**src/rtl/gcd_job_issuer.sv**
```systemverilog
// Issues operand pairs to a subtractive GCD core and returns the result on a valid/ready port.
// Latency: zero-operand job -> res_valid 1 cycle after accept; core job -> done delay + 2 cycles.
// Backpressure: job_ready only in IDLE (one job in flight); result held stable until res_ready.
// Optional build macro GCD_ISSUER_STATS_EN adds saturating job/error counters (stat_jobs, stat_errs).
module gcd_job_issuer #(
    parameter int W       = 4,
    parameter int TIMEOUT = 255,
    parameter int CNT_W   = 8
) (
    input  logic         clk,
    input  logic         reset,
    input  logic         job_valid,
    output logic         job_ready,
    input  logic [W-1:0] job_a,
    input  logic [W-1:0] job_b,
    output logic         go_o,
    output logic [W-1:0] x_o,
    output logic [W-1:0] y_o,
    input  logic         done_i,
    input  logic [W-1:0] gcd_i,
    output logic         res_valid,
    input  logic         res_ready,
    output logic [W-1:0] res_gcd,
    output logic         res_err,
    output logic         res_timeout
`ifdef GCD_ISSUER_STATS_EN
    ,
    output logic [CNT_W-1:0] stat_jobs,
    output logic [CNT_W-1:0] stat_errs
`endif
);

    typedef enum logic [2:0] {
        S_IDLE,
        S_ISSUE,
        S_WAIT,
        S_RESP,
        S_DRAIN
    } state_t;

    // Last count value of a WAIT phase; the abort fires when the counter would reach TIMEOUT.
    localparam logic [CNT_W-1:0] TMO_LAST = CNT_W'(TIMEOUT - 1);

    state_t           state;
    state_t           state_nxt;
    logic [CNT_W-1:0] tmo_cnt;
    logic [CNT_W-1:0] tmo_cnt_nxt;
    logic [W-1:0]     x_nxt;
    logic [W-1:0]     y_nxt;
    logic [W-1:0]     gcd_nxt;
    logic             err_nxt;
    logic             tmo_nxt;

    // Next-state and next result values; everything is registered below so outputs are glitch-free.
    always_comb begin
        state_nxt   = state;
        tmo_cnt_nxt = tmo_cnt;
        x_nxt       = x_o;
        y_nxt       = y_o;
        gcd_nxt     = res_gcd;
        err_nxt     = res_err;
        tmo_nxt     = res_timeout;
        case (state)
            S_IDLE: begin
                if (job_valid && job_ready) begin
                    x_nxt = job_a;
                    y_nxt = job_b;
                    tmo_nxt = 1'b0;
                    if (job_a == '0 && job_b == '0) begin
                        // Both zero has no defined GCD and would spin the core forever.
                        state_nxt = S_RESP;
                        gcd_nxt   = '0;
                        err_nxt   = 1'b1;
                    end else if (job_a == '0) begin
                        // gcd(0, b) = b; answer locally, the core would never terminate.
                        state_nxt = S_RESP;
                        gcd_nxt   = job_b;
                        err_nxt   = 1'b0;
                    end else if (job_b == '0) begin
                        state_nxt = S_RESP;
                        gcd_nxt   = job_a;
                        err_nxt   = 1'b0;
                    end else begin
                        state_nxt = S_ISSUE;
                    end
                end
            end
            S_ISSUE: begin
                tmo_cnt_nxt = '0;
                state_nxt   = S_WAIT;
            end
            S_WAIT: begin
                tmo_cnt_nxt = tmo_cnt + 1'b1;
                if (done_i) begin
                    // A done on the final timeout cycle still wins.
                    state_nxt = S_RESP;
                    gcd_nxt   = gcd_i;
                    err_nxt   = 1'b0;
                    tmo_nxt   = 1'b0;
                end else if (tmo_cnt == TMO_LAST) begin
                    state_nxt = S_RESP;
                    gcd_nxt   = '0;
                    err_nxt   = 1'b1;
                    tmo_nxt   = 1'b1;
                end
            end
            S_RESP: begin
                if (res_valid && res_ready) begin
                    state_nxt = S_DRAIN;
                end
            end
            S_DRAIN: begin
                // Core must drop done (return to idle) before it can take another go.
                if (!done_i) begin
                    state_nxt = S_IDLE;
                end
            end
            default: begin
                state_nxt = S_IDLE;
            end
        endcase
    end

    // State register and registered outputs derived from the next state.
    always_ff @(posedge clk or negedge reset) begin
        if (!reset) begin
            state       <= S_IDLE;
            tmo_cnt     <= '0;
            job_ready   <= 1'b0;
            go_o        <= 1'b0;
            x_o         <= '0;
            y_o         <= '0;
            res_valid   <= 1'b0;
            res_gcd     <= '0;
            res_err     <= 1'b0;
            res_timeout <= 1'b0;
        end else begin
            state       <= state_nxt;
            tmo_cnt     <= tmo_cnt_nxt;
            job_ready   <= (state_nxt == S_IDLE);
            go_o        <= (state_nxt == S_ISSUE) || (state_nxt == S_WAIT);
            x_o         <= x_nxt;
            y_o         <= y_nxt;
            res_valid   <= (state_nxt == S_RESP);
            res_gcd     <= gcd_nxt;
            res_err     <= err_nxt;
            res_timeout <= tmo_nxt;
        end
    end

`ifdef GCD_ISSUER_STATS_EN
    logic res_accept;
    assign res_accept = res_valid && res_ready;

    // Saturating counters of accepted results and of accepted error results.
    always_ff @(posedge clk or negedge reset) begin
        if (!reset) begin
            stat_jobs <= '0;
            stat_errs <= '0;
        end else if (res_accept) begin
            if (stat_jobs != '1) begin
                stat_jobs <= stat_jobs + 1'b1;
            end
            if (res_err && (stat_errs != '1)) begin
                stat_errs <= stat_errs + 1'b1;
            end
        end
    end
`endif

endmodule
```
**config.mk**
```make
export PLATFORM = ihp-sg13g2
export DESIGN_NAME = gcd_job_issuer
export DESIGN_NICKNAME = d
export VERILOG_FILES = /design/src/rtl/gcd_job_issuer.sv
export SDC_FILE = /design/constraint.sdc
export NUM_CORES = 1
export LEC_CHECK = 0
export ABC_AREA = 1
export BUFFER_PORTS_ARGS = -buffer_cell sg13g2_buf_2
export CORE_MARGIN = 20
export CORE_UTILIZATION = 25
export DETAILED_ROUTE_END_ITERATION = 12
export GPL_ROUTABILITY_DRIVEN = 1
export HOLD_SLACK_MARGIN = 0.06
export SYNTH_ARGS = -nofsm -noshare
export SYNTH_HDL_FRONTEND = slang
export SYNTH_SLANG_ARGS = --single-unit
```
**constraint.sdc**
```tcl
create_clock -name clk -period 1.25 [get_ports clk]
set_input_delay 0.25 -clock clk [delete_from_list [all_inputs] [get_ports clk]]
set_output_delay 0.25 -clock clk [all_outputs]
set_load 0.01 [all_outputs]
```
==> results of run 1 <==
layout make-up:
type	instances	area, um^2
flip-flops and latches	28	1372
multi-input cells	122	1087
clock buffers	5	72.58
inverters	15	83.46
repair buffers	40	350.2
fillers	667	6942
worst max path at each step:
stage | startpoint | end | slack (ns) | cells after the start
6_report | state[1] | tmo_cnt[4] | 0.14 | 6
3_5_place_dp | job_valid | y_o[1] | 0.19 | 6
5_1_grt | state[1] | tmo_cnt[4] | 0.05 | 6
2_1_floorplan | job_valid | res_err | 0.36 | 9
3_3_place_gp | job_valid | y_o[1] | 0.20 | 6
4_1_cts | state[1] | tmo_cnt[4] | 0.16 | 6
cell families (layout without fill, tap and decap cells):
group,after synthesis,in the layout,share of synthesized area (%)
and+or+nand+nor,105,105,33.31
muxes,8,8,5.658
AOI/OAI and AO/OA,9,9,3.395
buffers and inverters,17,60,4.173
DFF,28,28,53.47
state kept, by name, indices dropped and copies added (netlist names):
name         count
go_o             1
job_ready        1
res_err          1
res_gcd          4
res_timeout      1
res_valid        1
state            3
tmo_cnt          8
x_o              4
y_o              4
cells in the mapped netlist (2+ instances only):
master     n  share of area, %
nand2_1   48                14
dfrbpq_1  28                53
nor2_1    23               6.5
inv_1     14               3.0
nand3_1   12               4.2
mux2_1     8               5.7
nor3_1     7               2.5
nand2_2    5               2.1
a21oi_1    4               1.4
o21ai_1    4               1.4
nor2_2     2              0.85
nor2b_1    2              0.71
nor2b_2    2              0.99
metal layers:
| metal | up-vias | GRT usage [%] | share of wire (%) |
|---|---|---|---|
| Metal1 | 643 | - | - |
| Metal2 | 529 | 7.809 | 53 |
| Metal3 | 11 | 5.583 | 46 |
| Metal4 | 0 | 0 | 0.63 |
| Metal5 | - | 0 | 0 |
stage by stage:
stage          cell area, um^2  utilization (%)  total power, W
2_1_floorplan             2566                -        0.002364
5_1_grt                   2965            29.93        0.003206
3_5_place_dp              2892            29.19        0.002733
4_1_cts                   2965            29.93        0.003059
6_report                  2965            29.93        0.003037
3_3_place_gp              2892            29.19        0.002728
where the power goes:
| part | total (W) | switching [W] | internal (W) |
|---|---|---|---|
| combinational | 0.000944 | 0.000551 | 0.000393 |
| sequential | 0.00177 | 0.000119 | 0.00165 |
| clock | 0.000326 | 0.000178 | 0.000148 |
| total | 0.00304 | 0.000847 | 0.00219 |
==> results.md, run 1 <==
* Status: complete, no violations
* Syn. warnings at 1
* Routed wire length at 4729 um
* WP buf/inv at 1
* Chip width at 141.3 um
* Vias per cell at 5.633
* Finish-stage setup viols at 0
* DRC errors left at 0
* I/O Pins at 34
* Pre-CTS WS at 0.1925 ns
* Final GP Congestion at 0.4906
* First-pass GRT wire length at 7221 um
* Final worst slack at 0.1411 ns
* CP required at 1.31 ns
* H-tree levels at 2
* Effective utilization at floorplan at 25.90%
* First-pass DRT Iterations at 4
* CP max stage delay at 0.25 ns
* # resized after CTS at 0
* Main synth FF type: dfrbpq_1
* Overflow after GRT at 0
* Worst skew pair latency at 0.20 ns
* Fraction of layout cells with a size suffix above 1 at 23.81%
* # Taps at 0
* Slew @ Worst Pin at 0.2898 ns
* Final hold viol count at 0
* End of the worst register-to-register path: tmo_cnt[4]
* WHS at 0.2623 ns
* Die area at 19970 um^2
* Register-to-register setup slack at 0.14 ns
* Syn nets at 184
* Setup TNS at 0 ns
* Hold Path Sink: y_o[2]
* Drt wl/cell at 22.52 um
* Most frequent cells in the layout: nand2_1, buf_2, dfrbpq_1, nor2_1, inv_1
* Post-route insts no fill at 210
* CP Cell Sequence: inv_2 -> nand2_2 -> nand3_1 -> nor3_1 -> nor2_1 -> nor3_1
* GR Util All Layers at 3.283%
* Core area at 9907 um^2
* R2r worst-path depth at 6
* CTS tree: done
* Delay-heaviest family, CP: simple AND/OR/NAND/NOR gates
* Post-synthesis average cell area at 15.36 um^2
* Pleak at 447.0 nW
* FF+latch count, synth at 28
* Metal3 WL at 2171 um
* Crit Reg-Reg Startpoint: state[1]
* Cell Area, Synth at 2566 um^2
* Clk_skew at 0.002404 ns
* Pwr dens at 1024 nW/um^2
* PortBufs at 33
* Hold path depth at 2
* Post-CTS setup buffers at 0
* CP Launch Type: flop
* Number of global-route vias before repair at 1200
* Hold bufs inserted after CTS at 0
* Max transition margin at 88.44%
* CP most frequent cell: nor3_1
* WL Metal4 at 30 um
* Post-synthesis sequential area ratio at 53.47%
* Max-fanout violation count at 0
* Area grow syn2layout at 15.56%
* Worst hold path class: in2reg
* Kind of critical path: reg2reg
* Post-DP HPWL at 3879 um
* Synthesized instance count at 167
* CP Max Fanout at 8
* Slowest cell on crit path: dfrbpq_1
* DRT Metal2 WL at 2528 um
* Arrival time at the worst endpoint at 1.17 ns
* Initial antenna violation count at 0
* Routed via count at 1183
* Tcrit/Tclk final at 88.71%
* Cells after DPL at 205
* RSZ-0062 raised after global routing: false
* Height of the die at 141.3 um
* TritonCTS buffer count at 5
* Reg clk slew, reported paths at 0.05 ns
* Net count, final at 229
* Clk root buf: buf_4
* Commonest non-fill, non-tap cell in the layout: nand2_1
* Peak VDD IR at 12.04 mV
* Final ANT Viol Nets at 0
* Unique masters post-synth at 21
* Max Slew Vio Count at 0
* Fmax at 0.9018 GHz
* Max Cap Viol at 0
* Largest net degree at the start of global routing at 9
* Critical Path End Type: flop
* Hold Path Origin: job_b[2]
* Post-layout minimum cycle time at 1.109 ns
* CTS max path bufs at 2
* CTS sink cnt at 28
* DRT iter0 DRCs at 41
* Row cnt at 26
* N_diodes at 0
No activity file was read; power rests on OpenSTA's default activity.
==> run 2, diff against run 1 <==
- CTS_CLUSTER_DIAMETER: unset -> 200
- clock period: 1.25 -> 1 ns (I/O delays scaled with it)
==> results.md, run 2 (synthesized netlist as in run 1, its figures left out) <==
* Arrival time at the worst endpoint at 1.06 ns
* CTS sink cnt at 28
* Overflow after GRT at 0
* Clk_skew at 0.004791 ns
* Tcrit/Tclk final at 98.80%
* Crit Reg-Reg Startpoint: state[0]
* Slew @ Worst Pin at 0.2012 ns
* Net count, final at 236
* CTS max path bufs at 2
* Fill count at 669
* R2r worst-path depth at 8
* Max Slew Vio Count at 0
* Effective utilization at floorplan at 25.90%
* First-pass GRT wire length at 7156 um
* Routed via count at 1179
* I/O Pins at 34
* Worst skew pair latency at 0.19 ns
* Hold Path Sink: y_o[0]
* Setup TNS at 0 ns
* Fmax at 1.012 GHz
* Commonest non-fill, non-tap cell in the layout: nand2_1
* Post-layout minimum cycle time at 0.9880 ns
* Area taken by multi-input logic gates at 1145 um^2
* Metal3 WL at 2051 um
* Reg clk slew, reported paths at 0.05 ns
* N_diodes at 0
* Largest register FFs at 8
* Vias per cell at 5.433
* Chip width at 141.3 um
* Peak VDD IR at 10.28 mV
* Largest net degree at the start of global routing at 9
* DRC errors left at 0
* Max Cap Viol at 0
* Final Power at 0.003924 W
* DRT iter0 DRCs at 49
* Post-DP HPWL at 3806 um
* Final ANT Viol Nets at 0
* Die area at 19970 um^2
* TritonCTS buffer count at 5
* Max-fanout violation count at 0
* Clk root buf: buf_4
* Drt wl/cell at 22.27 um
* RSZ-0062 raised after global routing: true
* Final GP Congestion at 0.4783
* WL Metal4 at 52 um
* Register area at 1379 um^2
* Fraction of layout cells with a size suffix above 1 at 32.72%
* Critical Path End Type: flop
* Pleak at 437.1 nW
* CP Max Fanout at 5
* CTS tree: done
* Height of the die at 141.3 um
* Core area at 9907 um^2
* Initial antenna violation count at 0
* # Taps at 0
* Hold path depth at 2
* GR Util All Layers at 3.247%
* Worst hold path class: in2reg
* DRT Metal2 WL at 2728 um
* Max transition margin at 91.98%
* Register-to-register setup slack at 0.01 ns
* CP required at 1.08 ns
* Hold Path Origin: job_b[0]
* H-tree levels at 2
* Finish-stage setup viols at 0
* Status: complete, no violations
* Most flops, register: tmo_cnt
* Kind of critical path: reg2reg
* First-pass DRT Iterations at 4
* CP Launch Type: flop
* Most frequent cells in the layout: nand2_1, buf_2, dfrbpq_1, nor2_1, inv_1
* Pwr dens at 1268 nW/um^2
* Final hold viol count at 0
* End of the worst register-to-register path: res_err
* Number of global-route vias before repair at 1248
* Area grow syn2layout at 20.65%
* Routed wire length at 4832 um
* PortBufs at 33
* Row cnt at 26
-- run 2: cell count changes in the layout (fill, tap and decap cells not counted), moves of 2 or more --
cell / change
buf_1: +2
buf_2: +4
dfrbpq_1: -4
dfrbpq_2: +4
nand2_1: -5
nand2_2: +5
nor2_1: -3
nor2_2: +3
nor3_1: -2
nor3_2: +2
-- run 2: layout make-up --
| type | instances | area share, % |
|---|---|---|
| inverter | 15 | 2.696 |
| timing repair buffer | 47 | 13.42 |
| clock buffer | 5 | 2.345 |
| sequential | 28 | 44.55 |
| multi-input combinational | 122 | 36.99 |
-- run 2: report_power, final --
part	internal (W)	total (W)	switching [W]
clock	0.000185	0.000404	0.000218
combinational	0.000566	0.00131	0.000742
sequential	0.00207	0.00221	0.000141
-- run 2: repair_timing --
item,in CTS,in global routing
hold buffers,0,0
resized for setup,0,16
setup buffers,0,4
setup endpoints to repair,0,11
-- run 2: routing by layer --
layer | track usage (%) | share of wire, % | vias up
Metal1 | - | - | 659
Metal2 | 7.714 | 56 | 509
Metal3 | 5.530 | 42 | 11
Metal4 | 0 | 1.1 | 0
Metal5 | 0 | 0 | -
-- run 2: how the worst max path moves through the flow --
| stage | cells after the start | startpoint | end |
|---|---|---|---|
| after CTS | 7 | state[1] | tmo_cnt[6] |
| after detailed placement | 8 | job_a[1] | res_err |
| after floorplan | 8 | state[2] | res_err |
| final | 8 | state[0] | res_err |
| after global routing | 8 | state[0] | res_gcd[3] |
| after global placement | 8 | job_a[1] | res_err |
-- run 2: worst max-delay path: stages, from the launching register on --
cell and delay, ns:
dfrbpq_2 0.21, nor2_2 0.09, nand3_1 0.13, buf_1 0.11, nor2_2 0.06, nor2_2 0.04
nor2b_2 0.11, nand2_1 0.07, nand2_1 0.04
-- run 2: through the flow --
stage | cells | cell area [um^2] | utilization [%] | setup slack [ns] | hold slack, ns
detailed placement | 208 | 2928 | 29.56 | 0.005306 | 0.2828
floorplan | 167 | 2566 | - | 0.1284 | 0.2650
CTS | 213 | 3001 | 30.29 | 0.01245 | 0.2088
global route | 217 | 3095 | 31.25 | -0.07244 | 0.2015
global placement | 208 | 2928 | 29.56 | 0.02410 | 0.2789
finish | 217 | 3095 | 31.25 | 0.01203 | 0.2146
==> run 3, diff against run 2 <==
- ABC_AREA: 1 -> unset
- SKIP_LAST_GASP: unset -> 1
==> results.md, run 3 <==
* Status: finished, violations left
* Failing checks: setup timing
* CTS tree: done
* Pleak at 389.4 nW
* Syn. warnings at 1
* Post-DP HPWL at 4080 um
* Unique masters post-synth at 27
* Number of global-route vias before repair at 1261
* GR Util All Layers at 3.734%
* Final ANT Viol Nets at 0
* TritonCTS buffer count at 5
* Worst hold path class: in2async
* Largest register FFs at 8
* Final GP Congestion at 0.4731
* Cell Area, Synth at 2437 um^2
* Count leader, synth: dfrbpq_1
* RSZ-0062 raised after global routing: true
* Effective utilization at floorplan at 26.20%
* Clk_skew at 0.007009 ns
* First-pass DRT Iterations at 4
* DRT Metal2 WL at 3006 um
* Final Power at 0.004542 W
* Hold bufs inserted after CTS at 0
* Fmax at 0.9699 GHz
* Post-synthesis average cell area at 19.34 um^2
* Area grow syn2layout at 37.68%
* Routed via count at 1174
* Commonest non-fill, non-tap cell in the layout: buf_1
* PortBufs at 33
* Tcrit/Tclk final at 103.1%
* I/O Pins at 34
* N_diodes at 0
* Main synth FF type: dfrbpq_1
* Main area contributors after synthesis: dfrbpq_1, mux2_2, mux2_1
* Slew @ Worst Pin at 0.1982 ns
* Most frequent cells in the layout: buf_1, buf_2, dfrbpq_1, o21ai_1
* Chip width at 138.7 um
* Syn nets at 143
* Core area at 9299 um^2
* Max-fanout violation count at 0
* Final worst slack at -0.03100 ns
* Row cnt at 25
* Vias per cell at 5.361
* Drt wl/cell at 23.21 um
* CTS max path bufs at 2
* WL Metal4 at 35 um
* Reg clk slew, reported paths at 0.05 ns
* DRT iter0 DRCs at 30
* CP Max Fanout at 4
* Overflow after GRT at 0
* Critical Path End Type: flop
* Net count, final at 235
* Peak VDD IR at 12.47 mV
* First-pass GRT wire length at 7891 um
* Post-synth top area share at 56.29%
* Kind of critical path: reg2reg
* Fraction of layout cells with a size suffix above 1 at 36.99%
* H-tree levels at 2
* Height of the die at 138.7 um
* Die area at 19240 um^2
* Most flops, register: tmo_cnt
* Clk root buf: buf_4
* Post-layout minimum cycle time at 1.031 ns
* Initial antenna violation count at 0
* Arrival time at the worst endpoint at 1.11 ns
* FF+latch count, synth at 28
* Synthesized instance count at 126
* Metal3 WL at 2041 um
* DRC errors left at 0
* Finish-stage setup viols at 17
* Max Cap Viol at 0
* CTS sink cnt at 28
* CP required at 1.08 ns
* Largest net degree at the start of global routing at 9
* Routed wire length at 5083 um
* Finished Core Util at 36.08%
* Fill count at 607
* Final hold viol count at 0
* Post-synth top cells: dfrbpq_1, o21ai_1, nor2_1
* Max Slew Vio Count at 0
* # Taps at 0
* Synth area leader: dfrbpq_1
* Max transition margin at 92.09%
* CP Launch Type: flop
* Worst skew pair latency at 0.20 ns
* Post-synthesis sequential area ratio at 56.29%
* Pwr dens at 1354 nW/um^2
-- run 3: metal layers --
layer | share of wire [%] | track usage (%) | up-vias
Metal5 | 0 | 0 | -
Metal4 | 0.69 | 0 | 0
Metal3 | 40 | 5.289 | 10
Metal2 | 59 | 10.29 | 510
Metal1 | - | - | 654
-- run 3: repair_timing --
action	in CTS	in global routing
setup buffers	3	4
pin swaps	2	8
gates resized for setup	4	22
endpoints found under the setup margin	13	25
-- run 3: final timing paths --
path / cells after the start / slack (ns) / to / from
worst max-delay path: 5 / -0.03 / go_o / state[0]
worst min-delay path: 1 / 0.22 / tmo_cnt[3] / reset
worst max register to register: 5 / -0.03 / go_o / state[0]
worst min register to register: 2 / 0.30 / tmo_cnt[6] / tmo_cnt[6]
max in group asynchronous: 2 / 0.51 / x_o[3] / reset
min in group clk: 3 / 0.23 / state[2] / res_ready
-- run 3: cell families after synthesis --
kind of cell / share of synthesized area [%]
AO/OA/AOI/OAI: 10.27
flip-flops: 56.29
XOR/XNOR: 1.787
buffers and inverters: 2.085
multiplexers: 11.76
AND/OR/NAND/NOR: 17.80
-- run 3: where the power goes --
| part | switching (W) | total [W] | internal [W] |
|---|---|---|---|
| Combinational | 0.000817 | 0.00182 | 0.00101 |
| Clock | 0.000234 | 0.000453 | 0.000219 |
| Sequential | 0.000150 | 0.00226 | 0.00211 |
| Total | 0.00120 | 0.00454 | 0.00334 |
-- run 3: through the flow --
stage	cells	setup WS [ns]	area, um^2	TNS [ns]	hold slack (ns)
after floorplan	126	-0.05720	2455	-0.05720	0.2603
after global placement	205	-0.06989	3101	-0.4664	0.2772
after detailed placement	205	-0.1056	3101	-0.5660	0.2813
after CTS	216	-0.06279	3228	-0.4700	0.2139
after global routing	219	-0.1165	3355	-1.408	0.2163
final	219	-0.03100	3355	-0.2392	0.2211
-- run 3: area by class of cell --
type | instances | area (um^2) | share of cell area (%)
inverters | 4 | 25.40 | 0.7572
repair buffers | 88 | 772.9 | 23.04
flip-flops and latches | 28 | 1377 | 41.05
multi-input cells | 91 | 1085 | 32.34
clock buffers | 8 | 94.35 | 2.812
-- run 3: worst max-delay path: stages, from the launching register on --
cell and delay, ns:
dfrbpq_2 0.20, or2_2 0.15, nor2_2 0.06, nand3_1 0.10
o21ai_1 0.20, mux2_1 0.21
